**config.mk**
```make
export PLATFORM = ihp-sg13g2
export DESIGN_NAME = adder_share_ctrl
export DESIGN_NICKNAME = d
export VERILOG_FILES = /design/src/rtl/adder_share_ctrl_pkg.sv /design/src/rtl/adder_share_ctrl_rr_arbiter.sv /design/src/rtl/adder_share_ctrl.sv
export SDC_FILE = /design/constraint.sdc
export NUM_CORES = 1
export LEC_CHECK = 0
export BUFFER_PORTS_ARGS = -buffer_cell sg13g2_buf_2
export CORE_ASPECT_RATIO = 0.5
export CORE_UTILIZATION = 25
export DETAILED_ROUTE_END_ITERATION = 7
export HOLD_SLACK_MARGIN = 0.06
export SETUP_SLACK_MARGIN = 0.15
export SYNTH_ARGS = -nofsm -noshare
export SYNTH_HDL_FRONTEND = slang
export SYNTH_HIERARCHICAL = 1
export SYNTH_SLANG_ARGS = --single-unit
```
**constraint.sdc**
```tcl
create_clock -name clk -period 0.9 [get_ports clk]
set_input_delay 0.18 -clock clk [delete_from_list [all_inputs] [get_ports clk]]
set_output_delay 0.18 -clock clk [all_outputs]
set_load 0.01 [all_outputs]
```
**src/rtl/adder_share_ctrl_pkg.sv**
```systemverilog
// adder_share_ctrl_pkg: shared widths, FSM encodings and saturation limits
package adder_share_ctrl_pkg;
  localparam int DEF_WIDTH = 8;
  localparam logic [1:0] S_IDLE = 2'd0;
  localparam logic [1:0] S_EXEC = 2'd1;
  localparam logic [1:0] S_DONE = 2'd2;
  localparam logic [DEF_WIDTH-1:0] SAT_MAX = {1'b0, {(DEF_WIDTH-1){1'b1}}};
  localparam logic [DEF_WIDTH-1:0] SAT_MIN = {1'b1, {(DEF_WIDTH-1){1'b0}}};
endpackage

```
**src/rtl/adder_share_ctrl_rr_arbiter.sv**
```systemverilog
// rr_arbiter: combinational round-robin pick starting the search at ptr
module rr_arbiter #(
  parameter int NUM_REQ = 2,
  parameter int ID_W = 1
) (
  input  logic [NUM_REQ-1:0] req,
  input  logic [ID_W-1:0]    ptr,
  output logic [ID_W-1:0]    id,
  output logic [NUM_REQ-1:0] gnt,
  output logic               any_req
);
  localparam logic [ID_W:0] L_N = (ID_W+1)'(NUM_REQ);
  logic [2*NUM_REQ-1:0] w_rot;
  logic [ID_W-1:0]      w_off;
  logic [ID_W:0]        w_sum;
  assign w_rot = {req, req} >> ptr;
  // Lowest offset from the pointer wins, so scan downwards and let the last hit stick
  always_comb begin
    w_off = '0;
    any_req = 1'b0;
    for (int k = NUM_REQ-1; k >= 0; k--) begin
      if (w_rot[k]) begin
        w_off = ID_W'(k);
        any_req = 1'b1;
      end
    end
  end
  assign w_sum = {1'b0, ptr} + {1'b0, w_off};
  assign id = (w_sum >= L_N) ? ID_W'(w_sum - L_N) : w_sum[ID_W-1:0];
  assign gnt = any_req ? (NUM_REQ'(1) << id) : '0;
endmodule

```
**src/rtl/adder_share_ctrl.sv**
```systemverilog
// adder_share_ctrl: round-robin time-sharing controller for one external signed adder
module adder_share_ctrl
  import adder_share_ctrl_pkg::*;
#(
  parameter int WIDTH = DEF_WIDTH,
  parameter int NUM_REQ = 2,
  parameter int ID_W = 1,
  parameter bit SATURATE = 1'b0
) (
  input  logic                     clk,
  input  logic                     reset,
  input  logic [NUM_REQ-1:0]       req,
  input  logic [NUM_REQ*WIDTH-1:0] op_a,
  input  logic [NUM_REQ*WIDTH-1:0] op_b,
  output logic [NUM_REQ-1:0]       gnt,
  output logic                     busy,
  output logic [WIDTH-1:0]         add_a,
  output logic [WIDTH-1:0]         add_b,
  input  logic [WIDTH-1:0]         add_sum,
  output logic                     done,
  output logic [ID_W-1:0]          done_id,
  output logic [WIDTH-1:0]         result,
  output logic                     ovf
);
  localparam logic [WIDTH-1:0] L_MAX = {1'b0, {(WIDTH-1){1'b1}}};
  localparam logic [WIDTH-1:0] L_MIN = {1'b1, {(WIDTH-1){1'b0}}};
  logic [1:0]         r_state;
  logic [ID_W-1:0]    r_ptr, r_id, r_done_id;
  logic [NUM_REQ-1:0] r_gnt;
  logic [WIDTH-1:0]   r_a, r_b, r_res;
  logic               r_ovf, r_done;
  logic [WIDTH-1:0]   w_opa [NUM_REQ];
  logic [WIDTH-1:0]   w_opb [NUM_REQ];
  logic [ID_W-1:0]    w_id;
  logic [NUM_REQ-1:0] w_gnt;
  logic               w_any, w_ovf;
  logic [WIDTH-1:0]   w_res;
  for (genvar g = 0; g < NUM_REQ; g++) begin : g_split
    assign w_opa[g] = op_a[g*WIDTH +: WIDTH];
    assign w_opb[g] = op_b[g*WIDTH +: WIDTH];
  end
  rr_arbiter #(.NUM_REQ(NUM_REQ), .ID_W(ID_W)) u_arb (
    .req(req), .ptr(r_ptr), .id(w_id), .gnt(w_gnt), .any_req(w_any)
  );
  assign w_ovf = (r_a[WIDTH-1] == r_b[WIDTH-1]) && (add_sum[WIDTH-1] != r_a[WIDTH-1]);
  assign w_res = (SATURATE && w_ovf) ? (r_a[WIDTH-1] ? L_MIN : L_MAX) : add_sum;
  // IDLE grants and latches operands, EXEC captures the sum, DONE holds the done pulse for one cycle
  always_ff @(posedge clk) begin
    if (reset) begin
      r_state <= S_IDLE;
      r_ptr <= '0;
      r_id <= '0;
      r_done_id <= '0;
      r_gnt <= '0;
      r_a <= '0;
      r_b <= '0;
      r_res <= '0;
      r_ovf <= 1'b0;
      r_done <= 1'b0;
    end else if (r_state == S_IDLE && w_any) begin
      r_state <= S_EXEC;
      r_a <= w_opa[w_id];
      r_b <= w_opb[w_id];
      r_id <= w_id;
      r_gnt <= w_gnt;
    end else if (r_state == S_EXEC) begin
      r_state <= S_DONE;
      r_res <= w_res;
      r_ovf <= w_ovf;
      r_done <= 1'b1;
      r_done_id <= r_id;
      r_gnt <= '0;
      r_ptr <= (r_id == ID_W'(NUM_REQ-1)) ? '0 : r_id + 1'b1;
    end else if (r_state == S_DONE) begin
      r_state <= S_IDLE;
      r_done <= 1'b0;
    end
  end
  assign gnt = r_gnt;
  assign busy = (r_state != S_IDLE);
  assign add_a = r_a;
  assign add_b = r_b;
  assign done = r_done;
  assign done_id = r_done_id;
  assign result = r_res;
  assign ovf = r_ovf;
endmodule

```
==> results.sh <==
export IMPL_setup_viol=13
export IMPL_tightest_slew_ns=0.248
export IMPL_path_clk_slew_ns=0.03
export IMPL_violations="negative setup slack"
export IMPL_cts_root_buffer="buf_8"
export IMPL_core_area_um2=11900
export IMPL_finalHoldViolCount=0
export IMPL_yosys_top_cells_area="dfrbpq_1, mux2_1, nor2_1"
export IMPL_routabilityCongestion=0.504
export IMPL_synth_area_leader_cell="dfrbpq_1"
export IMPL_synth_warnings=4
export IMPL_multiInputGateArea_um2=1440
export IMPL_synth_top_area_share_pct=52.1
export IMPL_crit_fanout=8
export IMPL_numCtsBuffers=9
export IMPL_end_kind="register"
export IMPL_power_leakage_uw=0.481
export IMPL_period_minus_slack_ns=0.959
export IMPL_synth_ff_type="dfrbpq_1"
export IMPL_track_usage_pct=4.57
export IMPL_drv_fanout=0
export IMPL_antenna_left=0
export IMPL_seqCellArea_um2=1620
export IMPL_required_ns=0.92
export IMPL_cts_hold_buffers_added=0
export IMPL_synthCells=174
export IMPL_relSlewSlack_pct=90.1
export IMPL_n_fill_cell=749
export IMPL_fin_tns_setup_ns=-0.150
export IMPL_finalClockSkew_ns=0.00277
export IMPL_critPathKind="reg2reg"
export IMPL_areaGrowthSynthToFinish_pct=50.0
export IMPL_num_tap_cells=0
export IMPL_synth_cell_types=25
export IMPL_grt_pass1_wl_mm=11.0
export IMPL_setup_ws_ns=-0.0591
export IMPL_yosysMostFrequentCell="dfrbpq_1"
export IMPL_insertion_delay_ns=0.17
export IMPL_path_cells="nand2b_1, a21o_2, buf_8, mux2_1, nor2_1, nor3_1"
export IMPL_clock_fmax_ghz=1.04
export IMPL_hold_path_class="in2reg"
export IMPL_fin_nets=352
export IMPL_htreeDepth=3
export IMPL_synth_common_cells="dfrbpq_1, nor2_1, nand2_1"
export IMPL_yosysSeqAreaShare_pct=52.1
export IMPL_die_h_um=114
export IMPL_cp_arrival_ns=0.98
export IMPL_diodes=0
export IMPL_drive_gt1_share_pct=50.5
export IMPL_path_delay_family="simple AND/OR/NAND/NOR gates"
export IMPL_route_detailed_drc=0
export IMPL_overflow=0
export IMPL_routed_wl_mm=7.52
export IMPL_io_buffer_count=73
export IMPL_synth_seq_cells=33
export IMPL_antenna_found_initial=0
export IMPL_grt_pass1_vias=1599
export IMPL_dieArea_um2=21900
export IMPL_initialDrtViolationCount=88
export IMPL_cp_start_kind="register"
export IMPL_die_x_um=193
export IMPL_status="finished with violations"
export IMPL_core_rowCount=20
export IMPL_post_route_util_pct=39.2
export IMPL_routedWlPerCell_um=24.0
export IMPL_fin_crit_sh_pct=107
export IMPL_clock_path_buffers=2
export IMPL_synthesis_area_um2=3100
export IMPL_dr_pass1_iters=4
export IMPL_grt_max_degree=9
export IMPL_num_vias=1491
export IMPL_ir_drop_mv=10.8
export IMPL_cts_tree="done"
export IMPL_slew_violations=0
export IMPL_start_util_pct=26.2
export IMPL_powerDensity_nw_per_um2=893
export IMPL_cp_num_buf_inv=1
export IMPL_slowest_stage="dfrbpq_1"
export IMPL_via_per_inst=4.76
export IMPL_clock_sinks=33
export IMPL_rsz0062_at_grt="yes"
export IMPL_ioPinCount=74
export IMPL_dp_hpwl_mm=5.86
export IMPL_slowest_delay_ns=0.18
export IMPL_cap_violations=0
export IMPL_synth_area_per_cell_um2=17.8
==> metrics by stage <==
| step | instances | total power, uW | setup slack (ns) | instance area (um^2) | hold WS (ns) |
|---|---|---|---|---|---|
| 2_1_floorplan | 206 | 2620 | -0.00475 | 3390 | 0.284 |
| 3_3_place_gp | 288 | 2870 | -0.0700 | 4140 | 0.286 |
| 3_5_place_dp | 288 | 2900 | -0.0953 | 4140 | 0.290 |
| 5_1_grt | 313 | 4330 | -0.118 | 4660 | 0.177 |
| 6_report | 313 | 4160 | -0.0591 | 4660 | 0.181 |
| 4_1_cts | 310 | 4160 | -0.0374 | 4580 | 0.177 |
==> sequential cells by signal, summed over array words and instances, names as in the netlist <==
register	count
add_a	8
r_state	2
gnt	2
add_b	8
ovf	1
result	8
r_id	1
done_id	1
r_ptr	1
done	1
==> worst min-delay path: cells and delay by family <==
kind / cells / cell delay [ns]
buffers and inverters: 1 / 0.06
AO/OA/AOI/OAI: 1 / 0.04
AND/OR/NAND/NOR: 1 / 0.03
==> final timing paths <==
path | from | endpoint | slack (ns) | cells past startpoint
worst max-delay path | r_ptr | add_b[7] | -0.06 | 6
worst min-delay path | add_sum[1] | result[1] | 0.18 | 3
worst max register to register | r_ptr | add_b[7] | -0.06 | 6
worst min register to register | result[1] | result[1] | 0.30 | 2
==> kinds of logic after synthesis <==
| group | share of synthesized area [%] |
|---|---|
| compound gates | 5.90 |
| mux | 9.35 |
| flops | 52.1 |
| other cells | 0.234 |
| buf+inv | 6.55 |
| simple gates | 25.9 |
==> cell usage in the layout, fill, tap and decap left out, types with 2 or more instances in the layout <==
master    synthesis  layout
mux2_1           16      16
dfrbpq_2          0       2
buf_8             3      18
nor2b_1           3       2
a21oi_2           3      11
nor3_2            7      12
dfrbpq_1         33      31
nand2_1          21      13
tiehi             1      33
buf_2             4      77
nor2_1           28      15
nor2_2            8      21
inv_1             4      11
buf_1             4      15
nand3_1           2       2
nor3_1           12       7
nand2_2           3      11
a21oi_1          13       5
==> area by class of cell <==
| class | instances | area share, % |
|---|---|---|
| clock buffer | 9 | 4.56 |
| clock inverter | 7 | 0.818 |
| inverter | 4 | 0.468 |
| multi-input combinational | 124 | 31.0 |
| sequential | 33 | 34.8 |
| tie | 33 | 5.14 |
| timing repair buffer | 103 | 23.2 |
==> what timing repair did <==
action                     4_1_cts  5_1_grt
setup buffers                    6        3
setup endpoints to repair       31       31
pin swaps                       14       14
gates resized for setup         26       12
==> per-layer routing <==
metal   global-route usage [%]  wire, um  vias up
Metal5                       0         0        -
Metal4                       0        50        0
Metal3                    6.12      2410       15
Metal2                    13.1      5060      637
Metal1                       -         -      839
==> power breakdown <==
group / switching (uW) / internal [uW] / total (uW)
clock: 434 / 756 / 1190
sequential: 54.7 / 2160 / 2210
combinational: 350 / 403 / 753
total: 839 / 3320 / 4160
(Power assumes the default switching activity.)
